--- config.mk ---
export PLATFORM = ihp-sg13g2
export DESIGN_NAME = btn_cmd_ctrl
export DESIGN_NICKNAME = d
export VERILOG_FILES = /design/src/rtl/btn_cmd_ctrl.sv
export SDC_FILE = /design/constraint.sdc
export NUM_CORES = 1
export LEC_CHECK = 0
export BUFFER_PORTS_ARGS = -buffer_cell sg13g2_buf_2
export CAP_MARGIN = 20
export CORE_AREA = 24 24 186 189
export DETAILED_ROUTE_END_ITERATION = 6
export DIE_AREA = 0 0 210 213
export GPL_TIMING_DRIVEN = 0
export HOLD_SLACK_MARGIN = 0.1
export SKIP_LAST_GASP = 1
export SYNTH_ARGS = -nofsm -noshare
export SYNTH_HDL_FRONTEND = slang
export SYNTH_SLANG_ARGS = --single-unit
--- constraint.sdc ---
create_clock -name clk -period 2.77 [get_ports clk]
set_input_delay 0.831 -clock clk [delete_from_list [all_inputs] [get_ports clk]]
set_output_delay 0.831 -clock clk [all_outputs]
set_load 0.005 [all_outputs]
--- src/rtl/btn_cmd_ctrl.sv ---
// Pushbutton front end: synchronize and debounce three active-low buttons, then
// emit press/release/auto-repeat strobes plus a latched mode code and step strobe.
module btn_cmd_ctrl #(
  parameter int CLOCK_MHZ       = 50,
  parameter int US_PER_MS       = 1000,
  parameter int DEBOUNCE_MS     = 10,
  parameter int REPEAT_DELAY_MS = 500,
  parameter int REPEAT_RATE_MS  = 100
) (
  input  logic       clk,
  input  logic       swch1,
  input  logic       btn0,
  input  logic       btn1,
  input  logic       btn2,
  output logic [2:0] btn_state,
  output logic [2:0] press_pulse,
  output logic [2:0] release_pulse,
  output logic [2:0] repeat_pulse,
  output logic [1:0] mode,
  output logic       step
);

  localparam int US_W   = $clog2(CLOCK_MHZ + 1);
  localparam int MS_W   = $clog2(US_PER_MS + 1);
  localparam int HOLD_W = $clog2(REPEAT_DELAY_MS + 1);
  localparam int RATE_W = $clog2(REPEAT_RATE_MS + 1);

  typedef enum logic [1:0] {RELEASED, PRESS_DEB, PRESSED, RELEASE_DEB} deb_state_t;

  logic [US_W-1:0] us_cnt_reg;
  logic [MS_W-1:0] ms_cnt_reg;
  logic            us_tick_reg;
  logic            ms_tick_reg;
  logic [2:0]      sync1_reg;
  logic [2:0]      sync2_reg;
  logic [1:0]      mode_reg;
  logic [1:0]      mode_next;
  logic            step_reg;
  logic            step_next;
  logic [2:0]      mode_sel;

  always_ff @(posedge clk) begin
    if (swch1) begin
      us_cnt_reg  <= '0;
      ms_cnt_reg  <= '0;
      us_tick_reg <= 1'b0;
      ms_tick_reg <= 1'b0;
      sync1_reg   <= '0;
      sync2_reg   <= '0;
    end else begin
      us_tick_reg <= 1'b0;
      ms_tick_reg <= 1'b0;
      if (us_cnt_reg == US_W'(CLOCK_MHZ - 1)) begin
        us_cnt_reg  <= '0;
        us_tick_reg <= 1'b1;
      end else begin
        us_cnt_reg <= us_cnt_reg + US_W'(1);
      end
      if (us_tick_reg) begin
        if (ms_cnt_reg == MS_W'(US_PER_MS - 1)) begin
          ms_cnt_reg  <= '0;
          ms_tick_reg <= 1'b1;
        end else begin
          ms_cnt_reg <= ms_cnt_reg + MS_W'(1);
        end
      end
      sync1_reg <= ~{btn2, btn1, btn0};
      sync2_reg <= sync1_reg;
    end
  end

  genvar gi;
  generate
    for (gi = 0; gi < 3; gi++) begin : g_btn
      deb_state_t        state_reg, state_next;
      logic [7:0]        deb_cnt_reg, deb_cnt_next;
      logic [HOLD_W-1:0] hold_cnt_reg, hold_cnt_next;
      logic [RATE_W-1:0] rate_cnt_reg, rate_cnt_next;
      logic              press_reg, press_next;
      logic              release_reg, release_next;
      logic              repeat_reg, repeat_next;
      logic              sync;

      assign sync = sync2_reg[gi];

      always_comb begin
        state_next    = state_reg;
        deb_cnt_next  = deb_cnt_reg;
        hold_cnt_next = hold_cnt_reg;
        rate_cnt_next = rate_cnt_reg;
        press_next    = 1'b0;
        release_next  = 1'b0;
        repeat_next   = 1'b0;
        case (state_reg)
          RELEASED: begin
            if (sync) begin
              state_next   = PRESS_DEB;
              deb_cnt_next = '0;
            end
          end
          PRESS_DEB: begin
            if (!sync) begin
              state_next = RELEASED;
            end else if (ms_tick_reg) begin
              if (deb_cnt_reg == 8'(DEBOUNCE_MS - 1)) begin
                state_next    = PRESSED;
                press_next    = 1'b1;
                hold_cnt_next = '0;
                rate_cnt_next = '0;
              end else begin
                deb_cnt_next = deb_cnt_reg + 8'd1;
              end
            end
          end
          PRESSED: begin
            if (!sync) begin
              state_next   = RELEASE_DEB;
              deb_cnt_next = '0;
            end else if (ms_tick_reg) begin
              // hold_cnt parks at the delay; rate_cnt then paces the repeats
              if (hold_cnt_reg != HOLD_W'(REPEAT_DELAY_MS)) begin
                hold_cnt_next = hold_cnt_reg + HOLD_W'(1);
                repeat_next   = (hold_cnt_reg == HOLD_W'(REPEAT_DELAY_MS - 1));
              end else if (rate_cnt_reg == RATE_W'(REPEAT_RATE_MS - 1)) begin
                rate_cnt_next = '0;
                repeat_next   = 1'b1;
              end else begin
                rate_cnt_next = rate_cnt_reg + RATE_W'(1);
              end
            end
          end
          RELEASE_DEB: begin
            if (sync) begin
              state_next = PRESSED;
            end else if (ms_tick_reg) begin
              if (deb_cnt_reg == 8'(DEBOUNCE_MS - 1)) begin
                state_next   = RELEASED;
                release_next = 1'b1;
              end else begin
                deb_cnt_next = deb_cnt_reg + 8'd1;
              end
            end
          end
          default: state_next = RELEASED;
        endcase
      end

      always_ff @(posedge clk) begin
        if (swch1) begin
          state_reg    <= RELEASED;
          deb_cnt_reg  <= '0;
          hold_cnt_reg <= '0;
          rate_cnt_reg <= '0;
          press_reg    <= 1'b0;
          release_reg  <= 1'b0;
          repeat_reg   <= 1'b0;
        end else begin
          state_reg    <= state_next;
          deb_cnt_reg  <= deb_cnt_next;
          hold_cnt_reg <= hold_cnt_next;
          rate_cnt_reg <= rate_cnt_next;
          press_reg    <= press_next;
          release_reg  <= release_next;
          repeat_reg   <= repeat_next;
        end
      end

      assign btn_state[gi]     = (state_reg == PRESSED) || (state_reg == RELEASE_DEB);
      assign press_pulse[gi]   = press_reg;
      assign release_pulse[gi] = release_reg;
      assign repeat_pulse[gi]  = repeat_reg;
    end
  endgenerate

  // Lowest-numbered button wins when several presses land together
  always_comb begin
    mode_next = mode_reg;
    if (press_pulse[0])      mode_next = 2'd1;
    else if (press_pulse[1]) mode_next = 2'd2;
    else if (press_pulse[2]) mode_next = 2'd3;
    mode_sel  = {mode_next == 2'd3, mode_next == 2'd2, mode_next == 2'd1};
    step_next = |((press_pulse | repeat_pulse) & mode_sel);
  end

  always_ff @(posedge clk) begin
    if (swch1) begin
      mode_reg <= 2'd0;
      step_reg <= 1'b0;
    end else begin
      mode_reg <= mode_next;
      step_reg <= step_next;
    end
  end

  assign mode = mode_reg;
  assign step = step_reg;

endmodule

--- ihp-sg13g2_excerpts/config.mk ---
# Some lines of ihp-sg13g2/config.mk
# A value set with ?= is a default, which the design's own settings replace.
export DONT_USE_CELLS += \
sg13g2_lgcp_1 \
sg13g2_sighold \
sg13g2_slgcp_1 \
sg13g2_dfrbp_2
export IO_PLACER_V ?= Metal2
export IO_PLACER_H ?= Metal3
export MIN_ROUTING_LAYER    ?= Metal2
export MAX_ROUTING_LAYER    ?= Metal5
--- ihp-sg13g2_excerpts/tech.lef ---
# Some lines of ihp-sg13g2/lef/sg13g2_tech.lef
LAYER Metal1
  TYPE ROUTING ;
  DIRECTION HORIZONTAL ;
  PITCH 0.42 ;
  WIDTH 0.16 ;
END Metal1
LAYER Metal2
  TYPE ROUTING ;
  DIRECTION VERTICAL ;
  PITCH 0.48 ;
  WIDTH 0.20 ;
END Metal2
LAYER Metal3
  TYPE ROUTING ;
  DIRECTION HORIZONTAL ;
  PITCH 0.42 ;
  WIDTH 0.20 ;
END Metal3
LAYER Metal4
  TYPE ROUTING ;
  DIRECTION VERTICAL ;
  PITCH 0.48 ;
  WIDTH 0.20 ;
END Metal4
LAYER Metal5
  TYPE ROUTING ;
  DIRECTION HORIZONTAL ;
  PITCH 0.42 ;
  WIDTH 0.20 ;
END Metal5
# Some lines of ihp-sg13g2/lef/sg13g2_stdcell.lef
SITE CoreSite
  CLASS CORE ;
  SIZE 0.48 BY 3.78 ;
END CoreSite
--- ihp-sg13g2_excerpts/setRC.tcl ---
# Some lines of ihp-sg13g2/setRC.tcl
# Resistance in kohm and capacitance in pF, per um of wire. Final timing uses extracted values instead.
set_layer_rc -layer Metal2 -resistance 2.53519E-03 -capacitance 1.69121E-04
set_layer_rc -layer Metal3 -resistance 1.54329E-03 -capacitance 1.82832E-04
set_layer_rc -layer Metal4 -resistance 6.31424E-04 -capacitance 1.66454E-04
set_layer_rc -layer Metal5 -resistance 6.84051E-04 -capacitance 8.57431E-05
set_wire_rc -signal -resistance 2.07259E-03 -capacitance 1.73072E-04
set_wire_rc -clock -resistance 2.48603E-03 -capacitance 1.44812E-04
--- ihp-sg13g2_excerpts/cells.lib ---
/* Parts of the Liberty data used for synthesis and timing (excerpt, values as in the source). It
   holds, for a selection of cell families, the type with the most instances after synthesis of the
   first run. It also covers part of the worst setup path after layout of the first run. Some of
   that path's arcs have their delay table, in full. Further tables are examples, with their first
   few index points only. Other cells, attributes and tables are omitted. */
/* ihp-sg13g2/lib/sg13g2_stdcell_typ_1p20V_25C.lib */
library (sg13g2_stdcell_typ_1p20V_25C) {
  delay_model : table_lookup;
  capacitive_load_unit (1,pf);
  leakage_power_unit : "1pW";
  time_unit : "1ns";
  voltage_unit : "1V";
  input_threshold_pct_fall : 50;
  input_threshold_pct_rise : 50;
  nom_temperature : 25;
  nom_voltage : 1.2;
  output_threshold_pct_fall : 50;
  output_threshold_pct_rise : 50;
  slew_lower_threshold_pct_fall : 20;
  slew_lower_threshold_pct_rise : 20;
  slew_upper_threshold_pct_fall : 80;
  slew_upper_threshold_pct_rise : 80;
  operating_conditions (sg13g2_stdcell_typ_1p20V_25C) {
    process : 1;
    temperature : 25;
    voltage : 1.2;
  }
  lu_table_template (TIMING_DELAY_7x7ds1) {
    variable_1 : input_net_transition;
    variable_2 : total_output_net_capacitance;
  }
  power_lut_template (passive_POWER_7x1ds1) {
    variable_1 : input_transition_time;
  }
  cell (sg13g2_a21oi_1) {
    area : 9.072;
    cell_leakage_power : 114.477;
    pin (Y) {
      direction : "output";
      function : "!((A1*A2)+B1)";
    }
    pin (A1) {
      direction : "input";
      capacitance : 0.00301392;
    }
    pin (A2) {
      direction : "input";
      capacitance : 0.00304949;
    }
    pin (B1) {
      direction : "input";
      capacitance : 0.00287829;
    }
  }
  cell (sg13g2_buf_1) {
    area : 7.2576;
    pin (X) {
      direction : "output";
      function : "A";
      timing () {
        related_pin : "A";
        timing_sense : positive_unate;
        timing_type : combinational;
        cell_fall (TIMING_DELAY_7x7ds1) {
          index_1 ("0.0186, 0.0966, 0.174, 0.3294, 0.6408, 1.263, 2.5074");
          index_2 ("0.001, 0.0234, 0.039, 0.0648, 0.108, 0.18, 0.3");
          values ( \
            "0.0526983, 0.107891, 0.142774, 0.200168, 0.296146, 0.455843, 0.722237", \
            "0.0854813, 0.142136, 0.177085, 0.234525, 0.330515, 0.491617, 0.756459", \
            "0.105421, 0.163464, 0.198522, 0.256115, 0.352066, 0.511884, 0.778005", \
            "0.132725, 0.194589, 0.229552, 0.287209, 0.383192, 0.54323, 0.809102", \
            "0.16867, 0.237272, 0.27227, 0.32979, 0.425438, 0.585066, 0.851331", \
            "0.212305, 0.292907, 0.329177, 0.387075, 0.482603, 0.641712, 0.908017", \
            "0.262584, 0.362418, 0.402889, 0.463657, 0.559591, 0.719389, 0.985341" \
          );
        }
      }
    }
    pin (A) {
      direction : "input";
      capacitance : 0.00226339;
    }
  }
  cell (sg13g2_dfrbpq_1) {
    area : 48.9888;
    cell_leakage_power : 510.516;
    pin (Q) {
      direction : "output";
      function : "IQ";
    }
    pin (CLK) {
      direction : "input";
      capacitance : 0.00276968;
      internal_power () {
        rise_power (passive_POWER_7x1ds1) {
          index_1 ("0.0186, 0.0966, 0.174");
          values ( \
            "0.0110468, 0.0106605, 0.0106869" \
          );
        }
      }
    }
    pin (D) {
      direction : "input";
      capacitance : 0.00141962;
    }
    pin (RESET_B) {
      direction : "input";
      capacitance : 0.00508666;
    }
    ff (IQ,IQN) {
      clear : "RESET_B'";
      clocked_on : "CLK";
      next_state : "D";
    }
  }
  cell (sg13g2_nand2_1) {
    area : 7.2576;
    pin (Y) {
      direction : "output";
      function : "!(A*B)";
      timing () {
        related_pin : "B";
        timing_sense : negative_unate;
        timing_type : combinational;
        cell_fall (TIMING_DELAY_7x7ds1) {
          index_1 ("0.0186, 0.0966, 0.174, 0.3294, 0.6408, 1.263, 2.5074");
          index_2 ("0.001, 0.0234, 0.039, 0.0648, 0.108, 0.18, 0.3");
          values ( \
            "0.0350609, 0.128175, 0.191859, 0.297118, 0.473446, 0.766725, 1.25585", \
            "0.0596944, 0.16506, 0.229528, 0.335047, 0.5114, 0.805367, 1.2942", \
            "0.0739712, 0.196359, 0.264002, 0.370969, 0.547623, 0.84148, 1.33094", \
            "0.0923331, 0.247586, 0.323694, 0.43819, 0.618674, 0.913244, 1.40263", \
            "0.116725, 0.327295, 0.421046, 0.55329, 0.750662, 1.05624, 1.54838", \
            "0.151386, 0.445147, 0.56843, 0.735453, 0.970356, 1.31214, 1.83084", \
            "0.202186, 0.606791, 0.781096, 1.00635, 1.30755, 1.72415, 2.31785" \
          );
        }
      }
    }
    pin (A) {
      direction : "input";
      capacitance : 0.00288593;
    }
    pin (B) {
      direction : "input";
      capacitance : 0.00297812;
    }
  }
  cell (sg13g2_nor2_1) {
    area : 7.2576;
    cell_leakage_power : 82.9235;
    pin (Y) {
      direction : "output";
      function : "!(A+B)";
    }
    pin (A) {
      direction : "input";
      capacitance : 0.00304068;
    }
    pin (B) {
      direction : "input";
      capacitance : 0.00291906;
    }
  }
  cell (sg13g2_nor4_1) {
    area : 10.8864;
    pin (Y) {
      direction : "output";
      function : "!(A+B+C+D)";
      timing () {
        related_pin : "D";
        timing_sense : negative_unate;
        timing_type : combinational;
        cell_rise (TIMING_DELAY_7x7ds1) {
          index_1 ("0.0186, 0.0966, 0.174, 0.3294, 0.6408, 1.263, 2.5074");
          index_2 ("0.001, 0.0234, 0.039, 0.0648, 0.108, 0.18, 0.3");
          values ( \
            "0.0712824, 0.340684, 0.524092, 0.827121, 1.33399, 2.17858, 3.58569", \
            "0.0957404, 0.36616, 0.550425, 0.854404, 1.36177, 2.2068, 3.61504", \
            "0.114737, 0.393262, 0.577371, 0.881373, 1.38924, 2.23396, 3.64324", \
            "0.142229, 0.450934, 0.636209, 0.939482, 1.44672, 2.29249, 3.70033", \
            "0.181979, 0.553765, 0.752806, 1.06226, 1.56895, 2.41377, 3.82111", \
            "0.239627, 0.705366, 0.941185, 1.28362, 1.81035, 2.65385, 4.05714", \
            "0.326447, 0.919395, 1.21411, 1.62979, 2.23262, 3.13332, 4.55137" \
          );
        }
      }
    }
    pin (A) {
      direction : "input";
      capacitance : 0.00298675;
    }
    pin (B) {
      direction : "input";
      capacitance : 0.003003;
    }
    pin (C) {
      direction : "input";
      capacitance : 0.00297233;
    }
    pin (D) {
      direction : "input";
      capacitance : 0.00283259;
    }
  }
  cell (sg13g2_o21ai_1) {
    area : 9.072;
    cell_leakage_power : 126.64;
    pin (Y) {
      direction : "output";
      function : "!((A1+A2)*B1)";
    }
    pin (A1) {
      direction : "input";
      capacitance : 0.00337155;
    }
    pin (A2) {
      direction : "input";
      capacitance : 0.0033406;
    }
    pin (B1) {
      direction : "input";
      capacitance : 0.00320963;
    }
  }
}
# [The excerpt's cells in the synthesized netlist of the first run]
[synth_cell_usage] lib_cell="dfrbpq_1" count=114 area_um2=5584.7
[synth_cell_usage] lib_cell="nor2_1" count=70 area_um2=508.0
[synth_cell_usage] lib_cell="a21oi_1" count=60 area_um2=544.3
[synth_cell_usage] lib_cell="o21ai_1" count=53 area_um2=480.8
[synth_cell_usage] lib_cell="buf_1" count=41 area_um2=297.6
[synth_cell_usage] lib_cell="nand2_1" count=39 area_um2=283.0
[synth_cell_usage] lib_cell="nor4_1" count=16 area_um2=174.2
[synth_cell_usage] lib_cell="types not in the excerpt (27)" count=348 area_um2=3757.4
[synth_cell_usage] lib_cell="all cells" count=741 area_um2=11630.1

# [Worst setup path after layout of the first run, arc by arc]
# Extracted parasitics: loads include the wires, and delays are computed at the effective capacitance, not at the whole load.
[layout_launch] path_type="in2reg" port_arrival_ns=0.8310
[layout_arcs] lib_cell="buf_1" pins="A->X" edge_in_out="fall->fall" wire_delay_in_ns=0.0001 input_slew_ns=0.0003 load_pF=0.0239 cell_delay_ns=0.1008
[layout_arcs] lib_cell="buf_1" pins="A->X" edge_in_out="fall->fall" wire_delay_in_ns=0.0004 input_slew_ns=0.0802 load_pF=0.0539 cell_delay_ns=0.2024
[layout_arcs] lib_cell="inv_1" pins="A->Y" edge_in_out="fall->rise" wire_delay_in_ns=0.0006 input_slew_ns=0.1710 load_pF=0.0237 cell_delay_ns=0.1604
[layout_arcs] lib_cell="buf_1" pins="A->X" edge_in_out="rise->rise" wire_delay_in_ns=0.0003 input_slew_ns=0.1252 load_pF=0.0281 cell_delay_ns=0.1700
[layout_arcs] lib_cell="buf_1" pins="A->X" edge_in_out="rise->rise" wire_delay_in_ns=0.0003 input_slew_ns=0.1209 load_pF=0.0521 cell_delay_ns=0.2352
[layout_arcs] lib_cell="buf_2" pins="A->X" edge_in_out="rise->rise" wire_delay_in_ns=0.0018 input_slew_ns=0.2169 load_pF=0.0129 cell_delay_ns=0.1465
[layout_arcs] lib_cell="buf_1" pins="A->X" edge_in_out="rise->rise" wire_delay_in_ns=0.0001 input_slew_ns=0.0443 load_pF=0.0425 cell_delay_ns=0.1791
[layout_arcs] lib_cell="nand2_1" pins="B->Y" edge_in_out="rise->fall" wire_delay_in_ns=0.0014 input_slew_ns=0.1782 load_pF=0.0095 cell_delay_ns=0.1213
[layout_arcs] lib_cell="nor4_1" pins="D->Y" edge_in_out="fall->rise" wire_delay_in_ns=0.0001 input_slew_ns=0.0831 load_pF=0.0068 cell_delay_ns=0.1618
[layout_capture] t_arrival_ns=2.3138 required_time_ns=2.9728 slack_ns=0.6590

==> summary.md, run 1 <==
| Metric | Value |
|---|---|
| Worst Hold Class | `reg2reg` |
| Worst EP arrival | `2.31 ns` |
| P_leak | `811 nW` |
| Net switching share of the total power | `15.5%` |
| Pins Over Slew Limit | `0` |
| # fillers | `1,503` |
| Multi-input gate area | `0.00535 mm^2` |
| Number of flip-flops in the largest register | `27` |
| Syn Inst Count | `741` |
| Clk sinks | `114` |
| Required @ worst endpoint | `2.97 ns` |
| H-tree levels | `5` |
| Sequential-to-total area share from yosys stat | `48.0%` |
| Die height | `213 um` |
| Wire length per cell | `20.8 um` |
| Fin nets | `952` |
| Clock latency at the later pin of the worst-skew pair | `0.37 ns` |
| WL final | `19,900 um` |
| Critical path capture point type | `flip-flop` |
| Starting DRT DRC Count | `259` |
| Ant diodes | `0` |
| Root buffer cell | `buf_8` |
| FF+latch area | `0.00558 mm^2` |
| Sw power | `0.733 mW` |
| CTS tree | `done` |
| Hold Buf Count CTS | `0` |
| Die area | `0.0447 mm^2` |
| Post-route ant nets | `0` |
| Max_slew headroom | `86.0%` |
| Crit-path max FO | `8` |
| Crit share post-route | `76.2%` |
| Initial antenna violation count | `0` |
| FP Rows | `43` |
| GR Util Metal3 | `9.93%` |
| Fin Setup TNS | `0 ns` |
| FF+latch count, synth | `114` |
| Syn Std Cell Area | `0.0116 mm^2` |
| Clk slew on worst S/H paths | `0.02 ns` |
| Layout Area Growth over Synthesis | `23.5%` |
| FMAX | `474 MHz` |
| Synth warn | `1` |
| Bufs on Longest Clock Path | `3` |
| Postcts setup bufs | `0` |
| Gr usage total | `6.18%` |
| Cell Int Power | `3.99 mW` |
| Die Wd | `210 um` |
| # setup viols final | `0` |
| Seq pwr share | `47.6%` |
| CTS Buf Count | `49` |
| Synth Area per Inst | `15.7 um^2` |
| Via count | `5,417` |
| Dpl cell area | `0.0128 mm^2` |
| R2R setup slack | `1.11 ns` |
| Worst Skew | `0.00573 ns` |
| HPWL Detailed | `14,500 um` |
| Buffers on Ports | `18` |
| Vias/cell | `5.65` |
| Vias in the first global route | `5,537` |
| DRC | `0` |
| Fin crit period | `2.11 ns` |
| Number of distinct library cells after synthesis | `34` |
| Crit path kind | `in2reg` |
| PD cells | `328 mW/mm^2` |
| First-pass GRT wire length | `33,100 um` |
| GRT Metal2 Usage | `15.4%` |
| Slew @ Worst Pin | `0.350 ns` |
| RePlAce Congestion | `0.481` |
| Post-route cell area | `0.0144 mm^2` |
| Fin. Hold Viols | `0` |
| IO Count | `20` |
| Failing checks | `fanout limit` |
| Well Taps | `0` |
| Core box area | `0.0263 mm^2` |
| Post-CTS sizing | `0` |
| Maximum vdd drop | `0.00237 V` |
| Largest net degree at the start of global routing | `17` |
| Gr busiest metal | `Metal2` |
| Startpoint Class | `input port` |
| Part of the power in the clock network | `50.8%` |
| Pins over their fanout limit | `1` |
| Metal4 Usage GRT | `0%` |
| DRT Pass-1 Iters | `4` |
| Fraction of layout cells with a size suffix above 1 | `10.2%` |
| Starting Density | `44.2%` |
| Grt ovf | `0` |
| Logic pwr share | `1.6%` |
| Run status | `finished with violations` |
| RSZ-0062 raised after global routing | `false` |
| Max-cap violations | `0` |
==> kinds of logic after synthesis <==
group	Yosys count	synth area share [%]
AO/OA/AOI/OAI	128	10.4
buffers and inverters	93	5.94
AND/OR/NAND/NOR	355	29.0
multiplexers	8	1.25
flip-flops	114	48.0
XOR/XNOR	42	5.24
other	1	0.0624
==> path summary, 6_finish.rpt <==
check / from / end / cells past startpoint
hold / removal: sync1_reg[1] / sync2_reg[1] / 1
setup reg to reg: ms_tick_reg / g_btn[0].rate_cnt_reg[4] / 9
setup / recovery: swch1 / g_btn[1].release_reg / 9
hold reg to reg: sync1_reg[1] / sync2_reg[1] / 1
==> cell usage after synthesis <==
cell type,instances,area share [%]
or2_1,5,0.39
inv_1,30,1.4
a221oi_1,3,0.37
a21o_1,6,0.66
nor2b_1,21,1.6
mux2_1,8,1.2
o21ai_1,53,4.1
nand3_1,29,2.3
buf_8,1,0.20
buf_1,41,2.6
and2_1,32,2.5
nand4_1,32,3.0
and3_1,9,0.98
a21oi_1,60,4.7
and4_1,13,1.6
a22oi_1,5,0.47
nand2_2,2,0.19
nand3b_1,8,0.87
a21oi_2,1,0.12
tiehi,1,0.062
buf_2,18,1.4
nor4_2,5,0.94
or4_1,5,0.62
buf_4,3,0.37
nand2_1,39,2.4
nor2_2,1,0.094
or3_1,11,1.2
nor4_1,16,1.5
nand2b_1,24,1.9
xnor2_1,20,2.5
dfrbpq_1,114,48
xor2_1,22,2.7
nor2_1,70,4.4
nor3_1,33,2.6
==> stage by stage <==
step	hold WS, ns	utilization, %	setup slack (ns)	std cells	total power, mW
after global placement	0.252	48.0	0.559	872	2.33
after detailed placement	0.252	48.6	0.261	896	2.34
after global routing	0.271	54.6	0.460	959	4.85
final	0.259	54.6	0.659	959	4.72
after floorplan	0.246	-	1.15	854	2.31
after CTS	0.259	54.6	0.639	959	4.74
==> worst max-delay path: stages <==
cell	delay (ns)
buf_1	0.10
buf_1	0.20
inv_1	0.16
buf_1	0.17
buf_1	0.24
buf_2	0.15
buf_1	0.18
nand2_1	0.12
nor4_1	0.16
==> routing by layer <==
layer | routed length, um | share of wire, %
Metal5 | 6 | 0.030
Metal2 | 10400 | 52
Metal3 | 8950 | 45
Metal4 | 544 | 2.7
==> power groups by stage <==
stage | Combinational (mW) | Clock (mW) | Sequential [mW]
2_1_floorplan | 0.0513 | 0 | 2.26
3_3_place_gp | 0.0701 | 0 | 2.26
3_5_place_dp | 0.0752 | 0 | 2.26
4_1_cts | 0.0753 | 2.42 | 2.25
5_1_grt | 0.0887 | 2.51 | 2.25
6_report | 0.0764 | 2.40 | 2.25
==> placed cells by master, fill, tap and decap left out, drive strengths merged <==
master / synthesis / layout
buf: 63 / 154
dfrbpq: 114 / 114
tiehi: 1 / 114
nor2: 71 / 71
a21oi: 61 / 61
o21ai: 53 / 53
inv: 30 / 44
nand2: 41 / 41
nor3: 33 / 33
nand4: 32 / 32
and2: 32 / 32
nand3: 29 / 29
nand2b: 24 / 24
xor2: 22 / 22
nor2b: 21 / 21
nor4: 21 / 21
xnor2: 20 / 20
and4: 13 / 13
or3: 11 / 11
and3: 9 / 9
nand3b: 8 / 8
mux2: 8 / 8
a21o: 6 / 6
a22oi: 5 / 5
or2: 5 / 5
or4: 5 / 5
a221oi: 3 / 3
==> cell type report <==
cell class	count	share of cell area (%)
plain buffers	63	3.67
repair buffers	42	2.35
clock buffers	49	10.5
clock inverters	14	0.530
inverters	30	1.14
tie cells	114	5.76
flip-flops and latches	114	38.9
multi-input cells	533	37.2
Power figures use the tool's default switching activity.
==> run 2: changes to the inputs <==
==> constraint.sdc (replaced) <==
create_clock -name clk -period 1.9 [get_ports clk]
set_input_delay 0.57 -clock clk [delete_from_list [all_inputs] [get_ports clk]]
set_output_delay 0.57 -clock clk [all_outputs]
set_load 0.005 [all_outputs]
==> run 2 against run 1 <==
  * The flow still finishes with violations (fanout limit)
  * Worst setup slack worse by 0.42 ns
  * Via count up 0.31%
  * Non-clock buffer count unchanged
  * Clock power up 45%
  * Wire length down 0.15%
  * Largest power group unchanged
  * First-iteration DRC count up 5.0%
  * Register-to-register slack worse by 0.87 ns
  * Die area unchanged
  * Flip-flop and latch count unchanged
  * Critical path depth unchanged
  * Largest cell class unchanged
  * Global-route usage unchanged
  * Sequential power up 46%
==> summary.md, run 2 (same netlist as run 1, synthesis figures left out) <==
| Metric | Value |
|---|---|
| P_leak | `811 nW` |
| Starting DRT DRC Count | `272` |
| H-tree levels | `5` |
| PD cells | `478 mW/mm^2` |
| Max-cap violations | `0` |
| Metal4 WL | `570 um` |
| Largest net degree at the start of global routing | `17` |
| Clk slew on worst S/H paths | `0.02 ns` |
| Crit path kind | `reg2reg` |
| Most frequent cells in the layout | `114 x dfrbpq_1, 114 x tiehi, 70 x nor2_1` |
| Die height | `213 um` |
| Ant diodes | `0` |
| Failing checks | `fanout limit` |
| Startpoint Class | `flip-flop` |
| Multi-input gate area | `0.00535 mm^2` |
| First-pass GRT wire length | `33,100 um` |
| RSZ-0062 raised after global routing | `false` |
| Bufs on Longest Clock Path | `3` |
| Final worst slack | `0.236 ns` |
| Fin Setup TNS | `0 ns` |
| Critical R2R Launch | `ms_tick_reg` |
| Gr usage total | `6.18%` |
| Fin crit period | `1.66 ns` |
| Postcts setup bufs | `0` |
| DP Worst Slack | `-0.348 ns` |
| CP Buf/Inv Count | `4` |
| Wire length per cell | `20.8 um` |
| Vias in the first global route | `5,537` |
| Root buffer cell | `buf_8` |
| Dpl cell area | `0.0128 mm^2` |
| CTS Buf Count | `49` |
| Worst hold slack | `0.257 ns` |
| Post-route ant nets | `0` |
| Max_slew headroom | `86.0%` |
| Crit share post-route | `87.6%` |
| CTS tree | `done` |
| Fin nets | `952` |
| Post-route cell area | `0.0144 mm^2` |
| Layout Area Growth over Synthesis | `23.6%` |
| DRC | `0` |
| Well Taps | `0` |
| Post-CTS sizing | `0` |
| Tot Pwr | `6.88 mW` |
| Clock latency at the later pin of the worst-skew pair | `0.37 ns` |
| Buffers on Ports | `18` |
| Via count | `5,434` |
| Hold_sp | `sync1_reg[1]` |
| Run status | `finished with violations` |
| Worst EP arrival | `1.91 ns` |
| Initial antenna violation count | `0` |
| # setup viols final | `0` |
| Required @ worst endpoint | `2.15 ns` |
| IO Count | `20` |
| Fraction of layout cells with a size suffix above 1 | `10.4%` |
| Worst Setup SP | `ms_tick_reg` |
| RePlAce Congestion | `0.481` |
| Metal3 Wirelength | `8920 um` |
| DRT Pass-1 Iters | `4` |
| Worst Skew | `0.00573 ns` |
| Hold Buf Count CTS | `0` |
| Slew @ Worst Pin | `0.350 ns` |
| Starting Density | `44.2%` |
| Core box area | `0.0263 mm^2` |
| FP Rows | `43` |
| Die area | `0.0447 mm^2` |
| HPWL Detailed | `14,500 um` |
| Delay-heaviest family, CP | `buffers and inverters` |
| WL final | `19,900 um` |
| Die Wd | `210 um` |
| Crit-path max FO | `8` |
| CP cell instances | `buf_4 > buf_1 > nand2_1 > nor2_2 > a22oi_1 > buf_2 > buf_1 > or3_1 > a21oi_1` |
| Maximum vdd drop | `0.00343 V` |
| Fin. Hold Viols | `0` |
| WL Metal2 | `10,400 um` |
| Vias/cell | `5.67` |
| Pins Over Slew Limit | `0` |
| Grt ovf | `0` |
| FF+latch area | `0.00558 mm^2` |
| Worst Hold Class | `reg2reg` |
| Number of flip-flops in the largest register | `27` |
| FMAX | `601 MHz` |
| CP max-delay cell | `buf_1` |
| Pins over their fanout limit | `1` |
| Critical path capture point type | `flip-flop` |
| Clk sinks | `114` |
| # fillers | `1,502` |
| CP most frequent cell | `buf_1` |
| Crit-path max cell delay | `0.22 ns` |
[run 2: path summary, 6_finish.rpt]
path,end,slack [ns],cells past startpoint
worst max-delay path,g_btn[0].rate_cnt_reg[4],0.24,9
worst min-delay path,sync2_reg[1],0.26,1
worst max register to register,g_btn[0].rate_cnt_reg[4],0.24,9
worst min register to register,sync2_reg[1],0.26,1
[run 2: routing by layer]
metal	GRT usage (%)	share of wire, %	vias up
Metal2	15.4	52	2379
Metal1	-	-	2964
Metal5	0	0.030	-
Metal4	0	2.9	2
Metal3	9.93	45	89
[run 2: per-stage QoR]
step                std cells  util (%)
floorplan                 854         -
global route              959      54.7
finish                    959      54.7
global placement          872      48.0
CTS                       959      54.6
detailed placement        896      48.6
[run 2: where the power goes]
group	total [mW]	internal, mW	switching (mW)
clock network	3.49	2.51	0.975
registers	3.28	3.27	0.00603
logic	0.111	0.0279	0.0834
[run 2: area by class of cell]
| type | count | share of cell area (%) |
|---|---|---|
| multi-input cells | 533 | 37.2 |
| inverters | 30 | 1.14 |
| tie cells | 114 | 5.76 |
| plain buffers | 63 | 3.67 |
| clock inverters | 14 | 0.530 |
| flip-flops and latches | 114 | 38.9 |
| repair buffers | 42 | 2.37 |
| clock buffers | 49 | 10.5 |
==> run 3: changes to the inputs <==
==> constraint.sdc (replaced) <==
create_clock -name clk -period 1.6 [get_ports clk]
set_input_delay 0.48 -clock clk [delete_from_list [all_inputs] [get_ports clk]]
set_output_delay 0.48 -clock clk [all_outputs]
set_load 0.005 [all_outputs]
==> run 3 against run 2 <==
  * Core utilization increased by 0.15 points
  * Flip-flop and latch count did not move
  * The flow still finishes with violations (fanout limit)
  * Power grew 19%
  * Via count grew 0.37%
  * Sequential power up 19%
  * Largest cell class unchanged
  * First-iteration DRC count decreased by 16%
  * Global-route usage is the same
  * Cell count unchanged
  * Critical path type is now in2reg
  * Wire length is 0.29% higher
  * Clock power up 19%
  * Hold slack worse by 0.031 ns
==> summary.md, run 3 (same netlist as run 1, synthesis figures left out) <==
| Metric | Value |
|---|---|
| Run status | `finished with violations` |
| Failing checks | `fanout limit` |
| FP Rows | `43` |
| Crit path kind | `in2reg` |
| Sw power | `1.26 mW` |
| # setup viols final | `0` |
| Die height | `213 um` |
| Clk slew on worst S/H paths | `0.02 ns` |
| CTS tree | `done` |
| Final core occ | `54.8%` |
| Crit-path max FO | `8` |
| Part of the power in the clock network | `50.7%` |
| Layout Area Growth over Synthesis | `23.9%` |
| # fillers | `1,494` |
| Crit share post-route | `93.3%` |
| Via count | `5,454` |
| Cell Int Power | `6.90 mW` |
| Max_slew headroom | `85.8%` |
| Fin crit period | `1.49 ns` |
| DRT Pass-1 Iters | `4` |
| Seq pwr share | `47.6%` |
| Pins over their fanout limit | `1` |
| Largest net degree at the start of global routing | `17` |
| Max-cap violations | `0` |
| Net switching share of the total power | `15.5%` |
| Clock latency at the later pin of the worst-skew pair | `0.37 ns` |
| P_leak | `810 nW` |
| Bufs on Longest Clock Path | `3` |
| RePlAce Congestion | `0.481` |
| Post-route cell area | `0.0144 mm^2` |
| Fraction of layout cells with a size suffix above 1 | `11.4%` |
| Tot Pwr | `8.17 mW` |
| First-pass GRT wire length | `33,100 um` |
| Post-route ant nets | `0` |
| Most frequent cells in the layout | `114 x dfrbpq_1, 114 x tiehi, 69 x nor2_1` |
| Pins Over Slew Limit | `0` |
| Wire length per cell | `20.8 um` |
| FF+latch area | `0.00558 mm^2` |
| Die area | `0.0447 mm^2` |
| WL final | `20,000 um` |
| Worst Skew | `0.00694 ns` |
| Startpoint Class | `input port` |
| Maximum vdd drop | `0.00408 V` |
| Slew @ Worst Pin | `0.357 ns` |
| Die Wd | `210 um` |
| H-tree levels | `5` |
| Core box area | `0.0263 mm^2` |
| IO Count | `20` |
| Starting Density | `44.2%` |
| Vias in the first global route | `5,537` |
| Ant diodes | `0` |
| DRC | `0` |
| Dpl cell area | `0.0128 mm^2` |
| Multi-input gate area | `0.00538 mm^2` |
| FMAX | `670 MHz` |
| Root buffer cell | `buf_8` |
| Vias/cell | `5.69` |
| Critical path capture point type | `flip-flop` |
| Starting DRT DRC Count | `229` |
| Well Taps | `0` |
| Worst Hold Class | `in2reg` |
| Grt ovf | `0` |
| Postcts setup bufs | `0` |
| Worst EP arrival | `1.71 ns` |
| Gr usage total | `6.18%` |
| Clk sinks | `114` |
| Number of flip-flops in the largest register | `27` |
| Fin nets | `952` |
| Logic pwr share | `1.6%` |
| Fin. Hold Viols | `0` |
| Buffers on Ports | `18` |
| Initial antenna violation count | `0` |
| PD cells | `567 mW/mm^2` |
| CTS Buf Count | `49` |
| Required @ worst endpoint | `1.81 ns` |
| RSZ-0062 raised after global routing | `true` |
| HPWL Detailed | `14,500 um` |
-- run 3: cell types whose count changed in the layout (fill, tap and decap cells not counted), moves of 2 or more --
cell and delta:
buf_2 +4, buf_1 -4, nor3_1 -2, nor3_2 +2
-- run 3: critical path: stages --
cell and delay [ns]:
buf_1 0.10, buf_2 0.16, inv_1 0.13, buf_1 0.17, buf_2 0.18, buf_2 0.12
buf_2 0.13, nand2_1 0.10, nor4_2 0.12
-- run 3: power by group through the flow --
stage / clock network (mW) / logic, mW / registers, mW
after floorplan: 0 / 0.0888 / 3.92
after global placement: 0 / 0.121 / 3.92
after detailed placement: 0 / 0.130 / 3.92
after CTS: 4.19 / 0.131 / 3.89
after global routing: 4.35 / 0.155 / 3.89
final: 4.14 / 0.134 / 3.89
-- run 3: worst paths after layout --
path,end,slack (ns),startpoint,depth (start not counted)
min,sync1_reg[0],0.23,btn0,2
max reg2reg,g_btn[0].rate_cnt_reg[4],0.12,ms_tick_reg,9
min reg2reg,sync2_reg[1],0.26,sync1_reg[1],1
max,g_btn[1].release_reg,0.11,swch1,9
-- run 3: routing by layer --
layer,vias to the layer above,GRT usage [%],share of wire (%),wire length (um)
Metal1,2955,-,-,-
Metal2,2437,15.4,53,10700
Metal5,-,0,0,0
Metal3,62,9.93,45,8980
Metal4,0,0,1.6,310
-- run 3: final cells by class --
class	count	area share [%]
Clock buffer	49	10.4
Buffer	63	3.66
Sequential cell	114	38.8
Tie cell	114	5.74
Multi-Input combinational cell	533	37.3
Clock inverter	14	0.529
Inverter	30	1.13
Timing Repair Buffer	42	2.42
-- run 3: timing repair --
action,4_1_cts,5_1_grt
endpoints found under the setup margin,23,21
endpoints found under the hold margin,0,0
hold buffers,0,0
gates resized for setup,5,6
-- run 3: per-stage QoR --
| step | instances | TNS [ns] | hold slack, ns | setup WS, ns |
|---|---|---|---|---|
| 6_report | 959 | 0 | 0.226 | 0.107 |
| 5_1_grt | 959 | -0.00987 | 0.199 | -0.00987 |
| 4_1_cts | 959 | -0.0153 | 0.202 | -0.0153 |
| 3_5_place_dp | 896 | -24.67 | 0.252 | -0.558 |
| 3_3_place_gp | 872 | -3.75 | 0.252 | -0.260 |
| 2_1_floorplan | 854 | 0 | 0.246 | 0.332 |
